File: src/rtl/cpu_mem_pkg.sv
// Shared definitions for the memory-port arbiter: FSM state encoding and grant IDs.
package cpu_mem_pkg;

    typedef enum logic [1:0] {
        ARB_IDLE = 2'd0,
        ARB_BUSY = 2'd1,
        ARB_RESP = 2'd2
    } arb_state_e;

    localparam logic GNT_IF = 1'b0;
    localparam logic GNT_DM = 1'b1;

endpackage

File: src/rtl/arb_starve_cnt.sv
// Saturating count of consecutive MEM grants taken while IF was waiting.
// force_if_o tells the arbiter that IF must win the next grant it competes for.
module arb_starve_cnt #(
    parameter int unsigned STARVE_LIMIT = 4
) (
    input  logic clk_i,
    input  logic rst_i,
    input  logic grant_if_i,
    input  logic grant_dm_i,
    input  logic if_req_i,
    output logic force_if_o
);

    localparam int unsigned CntW = $clog2(STARVE_LIMIT + 1);
    localparam logic [CntW-1:0] CntMax = CntW'(STARVE_LIMIT);

    logic [CntW-1:0] cnt_q, cnt_d;

    // Next count: clear when IF is served or nobody was starved, else saturating increment.
    always_comb begin
        cnt_d = cnt_q;
        if (grant_if_i) begin
            cnt_d = '0;
        end else if (grant_dm_i) begin
            if (!if_req_i) begin
                cnt_d = '0;
            end else if (cnt_q != CntMax) begin
                cnt_d = cnt_q + 1'b1;
            end
        end
    end

    // Counter register with synchronous reset.
    always_ff @(posedge clk_i) begin
        if (rst_i) begin
            cnt_q <= '0;
        end else begin
            cnt_q <= cnt_d;
        end
    end

    assign force_if_o = (cnt_q == CntMax);

endmodule

File: src/rtl/mem_port_arbiter.sv
// Shares one single-ported memory between instruction fetch (IF) and data access (MEM).
// Each access runs IDLE -> BUSY -> RESP; stall_o freezes the pipeline until it completes.
module mem_port_arbiter
    import cpu_mem_pkg::*;
#(
    parameter int unsigned ADDR_W       = 32,
    parameter int unsigned DATA_W       = 32,
    parameter int unsigned STARVE_LIMIT = 4
) (
    input  logic              clk_i,
    input  logic              rst_i,
    input  logic              start_i,
    input  logic              if_req_i,
    input  logic [ADDR_W-1:0] if_addr_i,
    output logic [DATA_W-1:0] if_data_o,
    output logic              if_ready_o,
    input  logic              dm_req_i,
    input  logic              dm_we_i,
    input  logic [ADDR_W-1:0] dm_addr_i,
    input  logic [DATA_W-1:0] dm_wdata_i,
    output logic [DATA_W-1:0] dm_rdata_o,
    output logic              dm_ready_o,
    output logic              mem_req_o,
    output logic              mem_we_o,
    output logic [ADDR_W-1:0] mem_addr_o,
    output logic [DATA_W-1:0] mem_wdata_o,
    input  logic              mem_ack_i,
    input  logic [DATA_W-1:0] mem_rdata_i,
    output logic              stall_o
);

    arb_state_e        state_q;
    logic              gnt_q;
    logic              mem_req_q;
    logic              mem_we_q;
    logic [ADDR_W-1:0] mem_addr_q;
    logic [DATA_W-1:0] mem_wdata_q;
    logic [DATA_W-1:0] if_data_q;
    logic [DATA_W-1:0] dm_rdata_q;
    logic              if_ready_q;
    logic              dm_ready_q;

    logic grant_en;
    logic pick_dm;
    logic force_if;

    // MEM normally wins (older instruction) unless IF has been starved long enough.
    assign grant_en = (state_q == ARB_IDLE) && start_i && (if_req_i || dm_req_i);
    assign pick_dm  = dm_req_i && !(force_if && if_req_i);

    arb_starve_cnt #(
        .STARVE_LIMIT (STARVE_LIMIT)
    ) u_starve_cnt (
        .clk_i      (clk_i),
        .rst_i      (rst_i),
        .grant_if_i (grant_en && !pick_dm),
        .grant_dm_i (grant_en && pick_dm),
        .if_req_i   (if_req_i),
        .force_if_o (force_if)
    );

    // Arbiter FSM with registered memory-side and requester-side outputs.
    always_ff @(posedge clk_i) begin
        if (rst_i) begin
            state_q     <= ARB_IDLE;
            gnt_q       <= GNT_IF;
            mem_req_q   <= 1'b0;
            mem_we_q    <= 1'b0;
            mem_addr_q  <= '0;
            mem_wdata_q <= '0;
            if_data_q   <= '0;
            dm_rdata_q  <= '0;
            if_ready_q  <= 1'b0;
            dm_ready_q  <= 1'b0;
        end else begin
            if_ready_q <= 1'b0;
            dm_ready_q <= 1'b0;
            unique case (state_q)
                ARB_IDLE: begin
                    if (grant_en) begin
                        gnt_q       <= pick_dm ? GNT_DM : GNT_IF;
                        mem_req_q   <= 1'b1;
                        mem_we_q    <= pick_dm && dm_we_i;
                        mem_addr_q  <= pick_dm ? dm_addr_i : if_addr_i;
                        mem_wdata_q <= pick_dm ? dm_wdata_i : '0;
                        state_q     <= ARB_BUSY;
                    end
                end
                ARB_BUSY: begin
                    if (mem_ack_i) begin
                        mem_req_q <= 1'b0;
                        if (gnt_q == GNT_DM) begin
                            dm_ready_q <= 1'b1;
                            // Writes leave the previously read data visible.
                            if (!mem_we_q) begin
                                dm_rdata_q <= mem_rdata_i;
                            end
                        end else begin
                            if_ready_q <= 1'b1;
                            if_data_q  <= mem_rdata_i;
                        end
                        state_q <= ARB_RESP;
                    end
                end
                ARB_RESP: begin
                    state_q <= ARB_IDLE;
                end
                default: begin
                    state_q <= ARB_IDLE;
                end
            endcase
        end
    end

    assign mem_req_o   = mem_req_q;
    assign mem_we_o    = mem_we_q;
    assign mem_addr_o  = mem_addr_q;
    assign mem_wdata_o = mem_wdata_q;
    assign if_data_o   = if_data_q;
    assign dm_rdata_o  = dm_rdata_q;
    assign if_ready_o  = if_ready_q;
    assign dm_ready_o  = dm_ready_q;

    // A requester is stalled until its own ready pulse.
    assign stall_o = (if_req_i && !if_ready_q) || (dm_req_i && !dm_ready_q);

endmodule

File: config.mk
export PLATFORM = asap7
export DESIGN_NAME = mem_port_arbiter
export DESIGN_NICKNAME = d
export VERILOG_FILES = /design/src/rtl/cpu_mem_pkg.sv /design/src/rtl/arb_starve_cnt.sv /design/src/rtl/mem_port_arbiter.sv
export SDC_FILE = /design/constraint.sdc
export NUM_CORES = 1
export LEC_CHECK = 0
export ABC_AREA = 1
export BUFFER_PORTS_ARGS = -buffer_cell BUFx2_ASAP7_75t_R
export CAP_MARGIN = 10
export CORE_MARGIN = 1.2
export CORE_UTILIZATION = 55
export CORNER = BC
export DETAILED_ROUTE_END_ITERATION = 8
export MAX_ROUTING_LAYER = M5
export PLACE_DENSITY_LB_ADDON = 0.3
export SLEW_MARGIN = 20
export SYNTH_ARGS = -nofsm -noshare
export SYNTH_HDL_FRONTEND = slang
export SYNTH_SLANG_ARGS = --single-unit
export TNS_END_PERCENT = 10
File: constraint.sdc
# times in ps, capacitances in fF
create_clock -name clk_i -period 250 [get_ports clk_i]
set_input_delay 25 -clock clk_i [delete_from_list [all_inputs] [get_ports clk_i]]
set_output_delay 25 -clock clk_i [all_outputs]
set_load 2 [all_outputs]
File: asap7_excerpts/config.mk
# Excerpt of asap7/config.mk
# The design's config.mk overrides what is set with ?=.
export DONT_USE_CELLS          = *x1p*_ASAP7* *xp*_ASAP7*
export DONT_USE_CELLS          += SDF* ICG*
export MIN_ROUTING_LAYER       ?= M2
export MIN_CLK_ROUTING_LAYER   ?= M4
export MAX_ROUTING_LAYER       ?= M7
File: asap7_excerpts/tech.lef
# Excerpt of asap7/lef/asap7_tech_1x_201209.lef
LAYER M1
  TYPE ROUTING ;
  DIRECTION VERTICAL ;
  PITCH 0.036 ;
  WIDTH 0.018 ;
END M1
LAYER M2
  TYPE ROUTING ;
  DIRECTION HORIZONTAL ;
  WIDTH 0.018 ;
  PITCH 0.045 0.036 ;
END M2
LAYER M3
  TYPE ROUTING ;
  DIRECTION VERTICAL ;
  PITCH 0.036 ;
  WIDTH 0.018 ;
END M3
LAYER M4
  TYPE ROUTING ;
  DIRECTION HORIZONTAL ;
  PITCH 0.048 ;
  WIDTH 0.024 ;
END M4
LAYER M5
  TYPE ROUTING ;
  DIRECTION VERTICAL ;
  PITCH 0.048 ;
  WIDTH 0.024 ;
END M5
LAYER M6
  TYPE ROUTING ;
  DIRECTION HORIZONTAL ;
  PITCH 0.064 ;
  WIDTH 0.032 ;
END M6
LAYER M7
  TYPE ROUTING ;
  DIRECTION VERTICAL ;
  PITCH 0.064 ;
  WIDTH 0.032 ;
  TYPE ROUTING ;
  DIRECTION VERTICAL ;
END M7
# Excerpt of asap7/lef/asap7sc7p5t_28_R_1x_220121a.lef
SITE asap7sc7p5t
  CLASS CORE ;
  SIZE 0.054 BY 0.270 ;
END asap7sc7p5t
File: asap7_excerpts/setRC.tcl
# Excerpt of asap7/setRC.tcl
# Resistance in kohm and capacitance in fF, per um of wire. Final timing uses extracted values instead.
set_layer_rc -layer M2 -resistance 4.62311E-02 -capacitance 1.84542E-01
set_layer_rc -layer M3 -resistance 3.63251E-02 -capacitance 1.53955E-01
set_layer_rc -layer M4 -resistance 2.03083E-02 -capacitance 1.89434E-01
set_layer_rc -layer M5 -resistance 1.93005E-02 -capacitance 1.71593E-01
set_layer_rc -layer M6 -resistance 1.18619E-02 -capacitance 1.76146E-01
set_layer_rc -layer M7 -resistance 1.25311E-02 -capacitance 1.47030E-01
set_wire_rc -signal -resistance 3.23151E-02 -capacitance 1.73323E-01
set_wire_rc -clock -resistance 5.13971E-02 -capacitance 1.44549E-01
File: asap7_excerpts/cells.lib
/* An excerpt, not the whole library; the values are those that the flow read. Cells: for some kinds
   of gate, the type with the most total area after synthesis. It also covers part of the worst
   setup path after synthesis. Some of that path's arcs have their delay table, with only the index
   points near the path's slews and loads. The other tables are samples, cut to their first index
   points. Units and nominal conditions, the same in each file, are given once. Other cells,
   attributes and tables are omitted. */
/* asap7/lib/NLDM/asap7sc7p5t_AO_RVT_FF_nldm_211120.lib.gz */
library (asap7sc7p5t_AO_RVT_FF_nldm_211120) {
  delay_model : table_lookup;
  capacitive_load_unit (1,ff);
  leakage_power_unit : "1pW";
  time_unit : "1ps";
  voltage_unit : "1V";
  input_threshold_pct_fall : 50;
  input_threshold_pct_rise : 50;
  nom_temperature : 0;
  nom_voltage : 0.77;
  output_threshold_pct_fall : 50;
  output_threshold_pct_rise : 50;
  slew_lower_threshold_pct_fall : 10;
  slew_lower_threshold_pct_rise : 10;
  slew_upper_threshold_pct_fall : 90;
  slew_upper_threshold_pct_rise : 90;
  operating_conditions (PVT_0P77V_0C) {
    process : 1;
    temperature : 0;
    voltage : 0.77;
  }
  lu_table_template (delay_template_7x7_x1) {
    variable_1 : input_net_transition;
    variable_2 : total_output_net_capacitance;
  }
  power_lut_template (power_template_7x7_x1) {
    variable_1 : input_transition_time;
    variable_2 : total_output_net_capacitance;
  }
  cell (AOI21x1_ASAP7_75t_R) {
    area : 0.11664;
    leakage_power () {
      value : 80.7926;
    }
    pin (Y) {
      direction : output;
      function : "(!A1 * !B) + (!A2 * !B)";
      timing () {
        related_pin : "A2";
        timing_sense : negative_unate;
        timing_type : combinational;
        cell_fall (delay_template_7x7_x1) {
          index_1 ("5, 10, 20");
          index_2 ("0.36, 0.72");
          values ( \
            "5.28739, 6.04325", \
            "6.09042, 6.92913", \
            "7.27869, 8.257" \
          );
        }
      }
      internal_power () {
        related_pin : "B";
        when : "(!A1 * !A2)";
        rise_power (power_template_7x7_x1) {
          index_1 ("5, 10, 20");
          index_2 ("0.36, 0.72, 1.44");
          values ( \
            "0.3248, 0.329582, 0.334552", \
            "0.319334, 0.321987, 0.326667", \
            "0.323579, 0.324528, 0.326231" \
          );
        }
      }
    }
    pin (A1) {
      direction : input;
      capacitance : 1.23979;
    }
    pin (A2) {
      direction : input;
      capacitance : 1.08977;
    }
    pin (B) {
      direction : input;
      capacitance : 1.24162;
    }
  }
}
/* asap7/lib/NLDM/asap7sc7p5t_INVBUF_RVT_FF_nldm_220122.lib.gz */
library (asap7sc7p5t_INVBUF_RVT_FF_nldm_211120) {
  lu_table_template (delay_template_7x7_x1) {
    variable_1 : input_net_transition;
    variable_2 : total_output_net_capacitance;
  }
  cell (BUFx4f_ASAP7_75t_R) {
    area : 0.11664;
    pin (Y) {
      direction : output;
      function : "A";
      timing () {
        related_pin : "A";
        timing_sense : positive_unate;
        timing_type : combinational;
        cell_fall (delay_template_7x7_x1) {
          index_1 ("10, 20");
          index_2 ("5.76, 11.52, 23.04");
          values ( \
            "16.6978, 20.4654, 27.4395", \
            "19.7144, 23.497, 30.4303" \
          );
        }
      }
    }
    pin (A) {
      direction : input;
      capacitance : 1.08995;
    }
  }
  cell (INVx1_ASAP7_75t_R) {
    area : 0.04374;
    leakage_power () {
      value : 32.6162;
    }
    pin (Y) {
      direction : output;
      function : "!A";
    }
    pin (A) {
      direction : input;
      capacitance : 0.683716;
    }
  }
  cell (INVx2_ASAP7_75t_R) {
    area : 0.05832;
    pin (Y) {
      direction : output;
      function : "!A";
      timing () {
        related_pin : "A";
        timing_sense : negative_unate;
        timing_type : combinational;
        cell_rise (delay_template_7x7_x1) {
          index_1 ("10, 20, 40");
          index_2 ("1.44, 2.88");
          values ( \
            "6.27745, 8.52927", \
            "8.25895, 11.2629", \
            "10.978, 14.9511" \
          );
        }
      }
    }
    pin (A) {
      direction : input;
      capacitance : 1.32045;
    }
  }
}
/* asap7/lib/NLDM/asap7sc7p5t_OA_RVT_FF_nldm_211120.lib.gz */
library (asap7sc7p5t_OA_RVT_FF_nldm_211120) {
  lu_table_template (delay_template_7x7_x1) {
    variable_1 : input_net_transition;
    variable_2 : total_output_net_capacitance;
  }
  cell (OAI21x1_ASAP7_75t_R) {
    area : 0.11664;
    pin (Y) {
      direction : output;
      function : "(!A1 * !A2) + (!B)";
      timing () {
        related_pin : "A2";
        timing_sense : negative_unate;
        timing_type : combinational;
        cell_rise (delay_template_7x7_x1) {
          index_1 ("10, 20");
          index_2 ("2.88, 5.76, 11.52, 23.04");
          values ( \
            "14.4116, 21.754, 36.3768, 65.5727", \
            "16.8088, 24.1873, 38.8103, 68.0325" \
          );
        }
      }
    }
    pin (A1) {
      direction : input;
      capacitance : 1.23921;
    }
    pin (A2) {
      direction : input;
      capacitance : 1.07892;
    }
    pin (B) {
      direction : input;
      capacitance : 1.37889;
    }
  }
}
/* asap7/lib/NLDM/asap7sc7p5t_SIMPLE_RVT_FF_nldm_211120.lib.gz */
library (asap7sc7p5t_SIMPLE_RVT_FF_nldm_250407) {
  lu_table_template (delay_template_7x7) {
    variable_1 : input_net_transition;
    variable_2 : total_output_net_capacitance;
  }
  cell (NAND2x1_ASAP7_75t_R) {
    area : 0.08748;
    cell_leakage_power : 73.0228;
    leakage_power () {
      value : 73.0228;
    }
    pin (Y) {
      direction : output;
      function : "(!A) + (!B)";
      timing () {
        related_pin : "B";
        timing_sense : negative_unate;
        timing_type : combinational;
        cell_fall (delay_template_7x7) {
          index_1 ("5, 10, 20, 40");
          index_2 ("0.72, 1.44, 2.88");
          values ( \
            "5.07962, 6.60964, 9.56679", \
            "6.2146, 8.04685, 11.0664", \
            "7.52647, 9.95867, 13.8238", \
            "9.01385, 12.2779, 17.3905" \
          );
        }
      }
    }
    pin (A) {
      direction : input;
      capacitance : 1.07898;
    }
    pin (B) {
      direction : input;
      capacitance : 1.08055;
    }
  }
  cell (NOR2x2_ASAP7_75t_R) {
    area : 0.1458;
    pin (Y) {
      direction : output;
      function : "(!A * !B)";
      timing () {
        related_pin : "B";
        timing_sense : negative_unate;
        timing_type : combinational;
        cell_fall (delay_template_7x7) {
          index_1 ("40, 80");
          index_2 ("1.44, 2.88, 5.76");
          values ( \
            "11.2469, 14.6501, 20.1329", \
            "14.3224, 18.793, 26.023" \
          );
        }
      }
    }
    pin (A) {
      direction : input;
      capacitance : 2.10831;
    }
    pin (B) {
      direction : input;
      capacitance : 2.22658;
    }
  }
}
/* asap7/lib/NLDM/asap7sc7p5t_SEQ_RVT_FF_nldm_220123.lib */
library (asap7sc7p5t_SEQ_RVT_FF_nldm_220123) {
  lu_table_template (delay_template_7x7) {
    variable_1 : input_net_transition;
    variable_2 : total_output_net_capacitance;
  }
  power_lut_template (passive_power_template_7x1) {
    variable_1 : input_transition_time;
  }
  cell (DFFHQNx1_ASAP7_75t_R) {
    area : 0.2916;
    leakage_power () {
      value : 150.698;
    }
    pin (QN) {
      direction : output;
      function : "IQN";
      timing () {
        related_pin : "CLK";
        timing_sense : non_unate;
        timing_type : rising_edge;
        cell_fall (delay_template_7x7) {
          index_1 ("5, 10");
          index_2 ("2.88, 5.76, 11.52");
          values ( \
            "41.5655, 50.4255, 65.2031", \
            "43.095, 51.954, 66.7169" \
          );
        }
      }
    }
    pin (CLK) {
      direction : input;
      capacitance : 0.52201;
      internal_power () {
        when : "(!D * !QN)";
        fall_power (passive_power_template_7x1) {
          index_1 ("5, 10, 20");
          values ( \
            "0.729938, 0.724046, 0.718802" \
          );
        }
      }
    }
    pin (D) {
      direction : input;
      capacitance : 0.62135;
    }
    ff (IQN,IQNN) {
      clocked_on : "CLK";
      next_state : "!D";
    }
  }
}
# == Cells and area after synthesis, for the excerpt's cell types ==
# synth_cells_by_type
cell,count,total_area_um2
DFFHQNx1,138,40.241
AOI21x1,134,15.630
NAND2x1,111,9.710
INVx1,179,7.829
BUFx4f,5,0.583
OAI21x1,5,0.583
NOR2x2,3,0.437
INVx2,2,0.117
types not in the excerpt (12),187,20.004
all cells,764,95.134

# == Worst setup path after synthesis, arc by arc ==
# OpenSTA, ideal clock, no wires.
# synth_launch
path_type,reg2reg
launch_clock_arrival_ps,0.0
# synth_arcs
cell,arc,edges,input_transition_ps,load_cap_fF,arc_delay_ps
DFFHQNx1,CLK -> QN,rise -> fall,0.0,3.04,40.5
INVx2,A -> Y,fall -> rise,25.5,2.81,12.1
NAND2x1,B -> Y,rise -> fall,14.6,1.08,7.9
OAI21x1,A2 -> Y,fall -> rise,10.6,7.29,25.8
NOR2x2,B -> Y,rise -> fall,47.4,2.48,14.4
BUFx6f,A -> Y,fall -> fall,16.7,10.43,19.3
BUFx4f,A -> Y,fall -> fall,12.4,10.87,20.8
AOI21x1,A2 -> Y,fall -> rise,16.8,1.09,11.1
AOI21x1,A2 -> Y,rise -> fall,13.8,0.62,7.2
# synth_capture
arrival_ps,159.1
required_ps,238.4
setup_slack_ps,79.3

==> run metrics <==
Syn Nets=899; WP buf/inv=3; Post-DP Area=about 120 µm²; depth of the most critical reg-to-reg path=8; Final Instance Area=140 µm²; # fillers=approximately 670; post-DR vias/cell=6.07; dpl cells=1,097; clk_skew=roughly 3.5 ps; post-CTS sizing=0; gpl congestion=0.576; final WL=about 2500 µm; Critical Path End=mem_addr_o[2]; Hold Path Class=input port to flip-flop; Reg area=roughly 40 µm²; H-tree depth=4; reg-to-reg setup timing slack=around 44 ps; Final Hold Fails=0; CTS root buffer=BUFx4; worst-margin pin slew=between 100 and 150 ps; Worst setup SP type=flip-flop; Core Region=about 170 µm²; CTS tree=done; Worst-path clk slew=~11 ps; Critical Path End Type=flip-flop; CP startpoint=u_starve_cnt.cnt_q[2]; Leak=85.0 nW; height of the die=approximately 16 µm; Mapped Cells=764; number of primary I/O pins=~270; first-pass GRT wire length=3860 µm; fmax=around 4800 MHz; Post-DRT Antenna Nets=0; Avg Inst Size Synth=0.125 µm²; Final Total Pwr=2.30 mW; clk buf depth=2; Synth cell types=20; endpoints failing setup=0; min cycle time layout=206 ps; Final Instance Count excl. Fillers=roughly 1,400; TritonCTS Buffers=17; post-DP HPWL=about 1500 µm; total track usage=~16%; final worst setup slack=~44 ps; DRT Pass-1 Iters=4; clock latency on the worst-skew pair=60 ps; CP Class=flip-flop to flip-flop; RR Startpoint=u_starve_cnt.cnt_q[2]; Remaining DRCs=0; Seq cells post-synth=approximately 140; VDD IR max=approximately 7.1 mV; Post-Syn Area=approximately 95 µm²; routed vias=8,428; die area=approximately 240 µm²; wire per inst=1.84 µm; Critical-path top delay cell=DFFHQNx1; WP depth=8; Hold Path Depth=2; Final period util=82.5%; row cnt=48; area of the multi-input gates=between 40 and 50 µm²; most common cell after layout, fill and taps aside=BUFx2; critical path arrival=262 ps; final count of pins violating max slew=0; Reg-to-Reg End=mem_addr_o[2]; Remaining Overflow, GRT=0; nets=approximately 1,400; share of layout cells above drive strength 1=47.8%; Top delay family on crit path=compound AO/OA/AOI/OAI gates; Clock Sink Count=138; Pwr Density=about 16,000 nW/µm²; max incr delay on CP=between 40 and 50 ps; postcts setup bufs=0; part of the Yosys area used for sequential elements=42.3%; initial detailed-routing violation count=99; max_cap viols=0; Die W=15.6 µm; Slew headroom=66.1%; crit-path cells=INVx2 > NAND2x1 > OAI21x1 > NOR2x2 > BUFx6f > AOI21x1 > AOI21x1 > BUFx2; vias in the first global route=just over 8,000; Ant. Diodes=0; most frequent CP cell=AOI21x1; yosys warns=1; synthesis-to-layout area growth=47.1%; commonest cells after routing, fill and taps aside=528 x BUFx2, 179 x INVx1, 138 x DFFHQNx1; largest net degree at the start of global routing=47; Worst EP required=306 ps; starting density of the core=56.2%; total negative slack=0 ps; RSZ-0062 raised after global routing=false; CP Max Fanout=43; PortBufs=267; status=finished, final reports clean; worst slack at placement=55.4 ps
[cells in the mapped netlist]
cell type / count / share of area [%]
INVx1: 179 / 8.2
DFFHQNx1: 138 / 42
AOI21x1: 134 / 16
NAND2x1: 111 / 10
NOR2x1: 70 / 6.4
OA21x2: 33 / 3.5
AOI211x1: 32 / 5.9
BUFx2: 22 / 1.7
BUFx3: 10 / 0.92
BUFx6f: 7 / 1.1
AND2x2: 5 / 0.46
BUFx4f: 5 / 0.61
OAI21x1: 5 / 0.61
AO21x1: 4 / 0.37
NOR2x2: 3 / 0.46
INVx2: 2 / 0.12
AND2x4: 1 / 0.15
AO22x1: 1 / 0.14
BUFx12f: 1 / 0.28
OR3x1: 1 / 0.092
[registers in the layout, indices dropped and copies added (netlist names)]
register	flops
dm_rdata_o	32
if_data_o	32
mem_addr_o	32
mem_wdata_o	32
u_starve_cnt.cnt_q	3
state_q	2
dm_ready_o	1
gnt_q	1
if_ready_o	1
mem_req_o	1
mem_we_o	1
[power by group]
group,internal (mW),switching (mW)
clock network,0.586,0.354
registers,0.892,0.0186
logic,0.212,0.237
total,1.69,0.610
[worst reg2reg max path: stages, from the launching register on]
cell and delay (ps):
DFFHQNx1 44, INVx2 13, NAND2x1 9, OAI21x1 28, NOR2x2 17, BUFx6f 27, AOI21x1 37, AOI21x1 9
BUFx2 17
[per-layer routing]
layer | global-route usage, % | routed length, µm | vias up
M6 | - | 0 | 0
M4 | 5.70 | 311 | 161
M1 | - | - | 3350
M3 | 24.2 | 1210 | 618
M7 | - | 0 | -
M5 | 5.45 | 171 | 0
M2 | 24.7 | 856 | 4299
[how the worst min path moves through the flow]
stage | startpoint | endpoint
final | rst_i | mem_addr_o[25]
after global routing | dm_wdata_i[1] | mem_wdata_o[1]
after CTS | if_addr_i[19] | mem_addr_o[19]
after detailed placement | gnt_q | gnt_q
after global placement | gnt_q | gnt_q
after floorplan | dm_addr_i[1] | mem_addr_o[1]
[repair_timing]
action / in CTS / in global routing
endpoints found under the setup margin: 0 / 0
hold buffers: 228 / 31
hold endpoints to repair: 133 / 33
[layout make-up]
cell class | instances | area share, %
Inverter | 181 | 5.68
Timing Repair Buffer | 541 | 29.0
Clock buffer | 26 | 3.69
Tap cell | 96 | 2.00
Clock inverter | 6 | 0.386
Sequential cell | 138 | 28.8
Multi-Input combinational cell | 400 | 30.5
[cells by family after synthesis]
group | Yosys count | share of synthesized area [%]
buffers and inverters | 226 | 12.9
AO/OA/AOI/OAI | 209 | 27.0
AND/OR/NAND/NOR | 191 | 17.8
flip-flops | 138 | 42.3
[stage by stage]
step / util [%] / hold WS (ps)
after floorplan: - / 29.4
after global placement: 68.1 / 37.7
after detailed placement: 68.1 / 36.6
after CTS: 81.3 / -9.00
after global routing: 82.6 / 0.295
final: 82.6 / 3.10
Power figures use the tool's default switching activity.
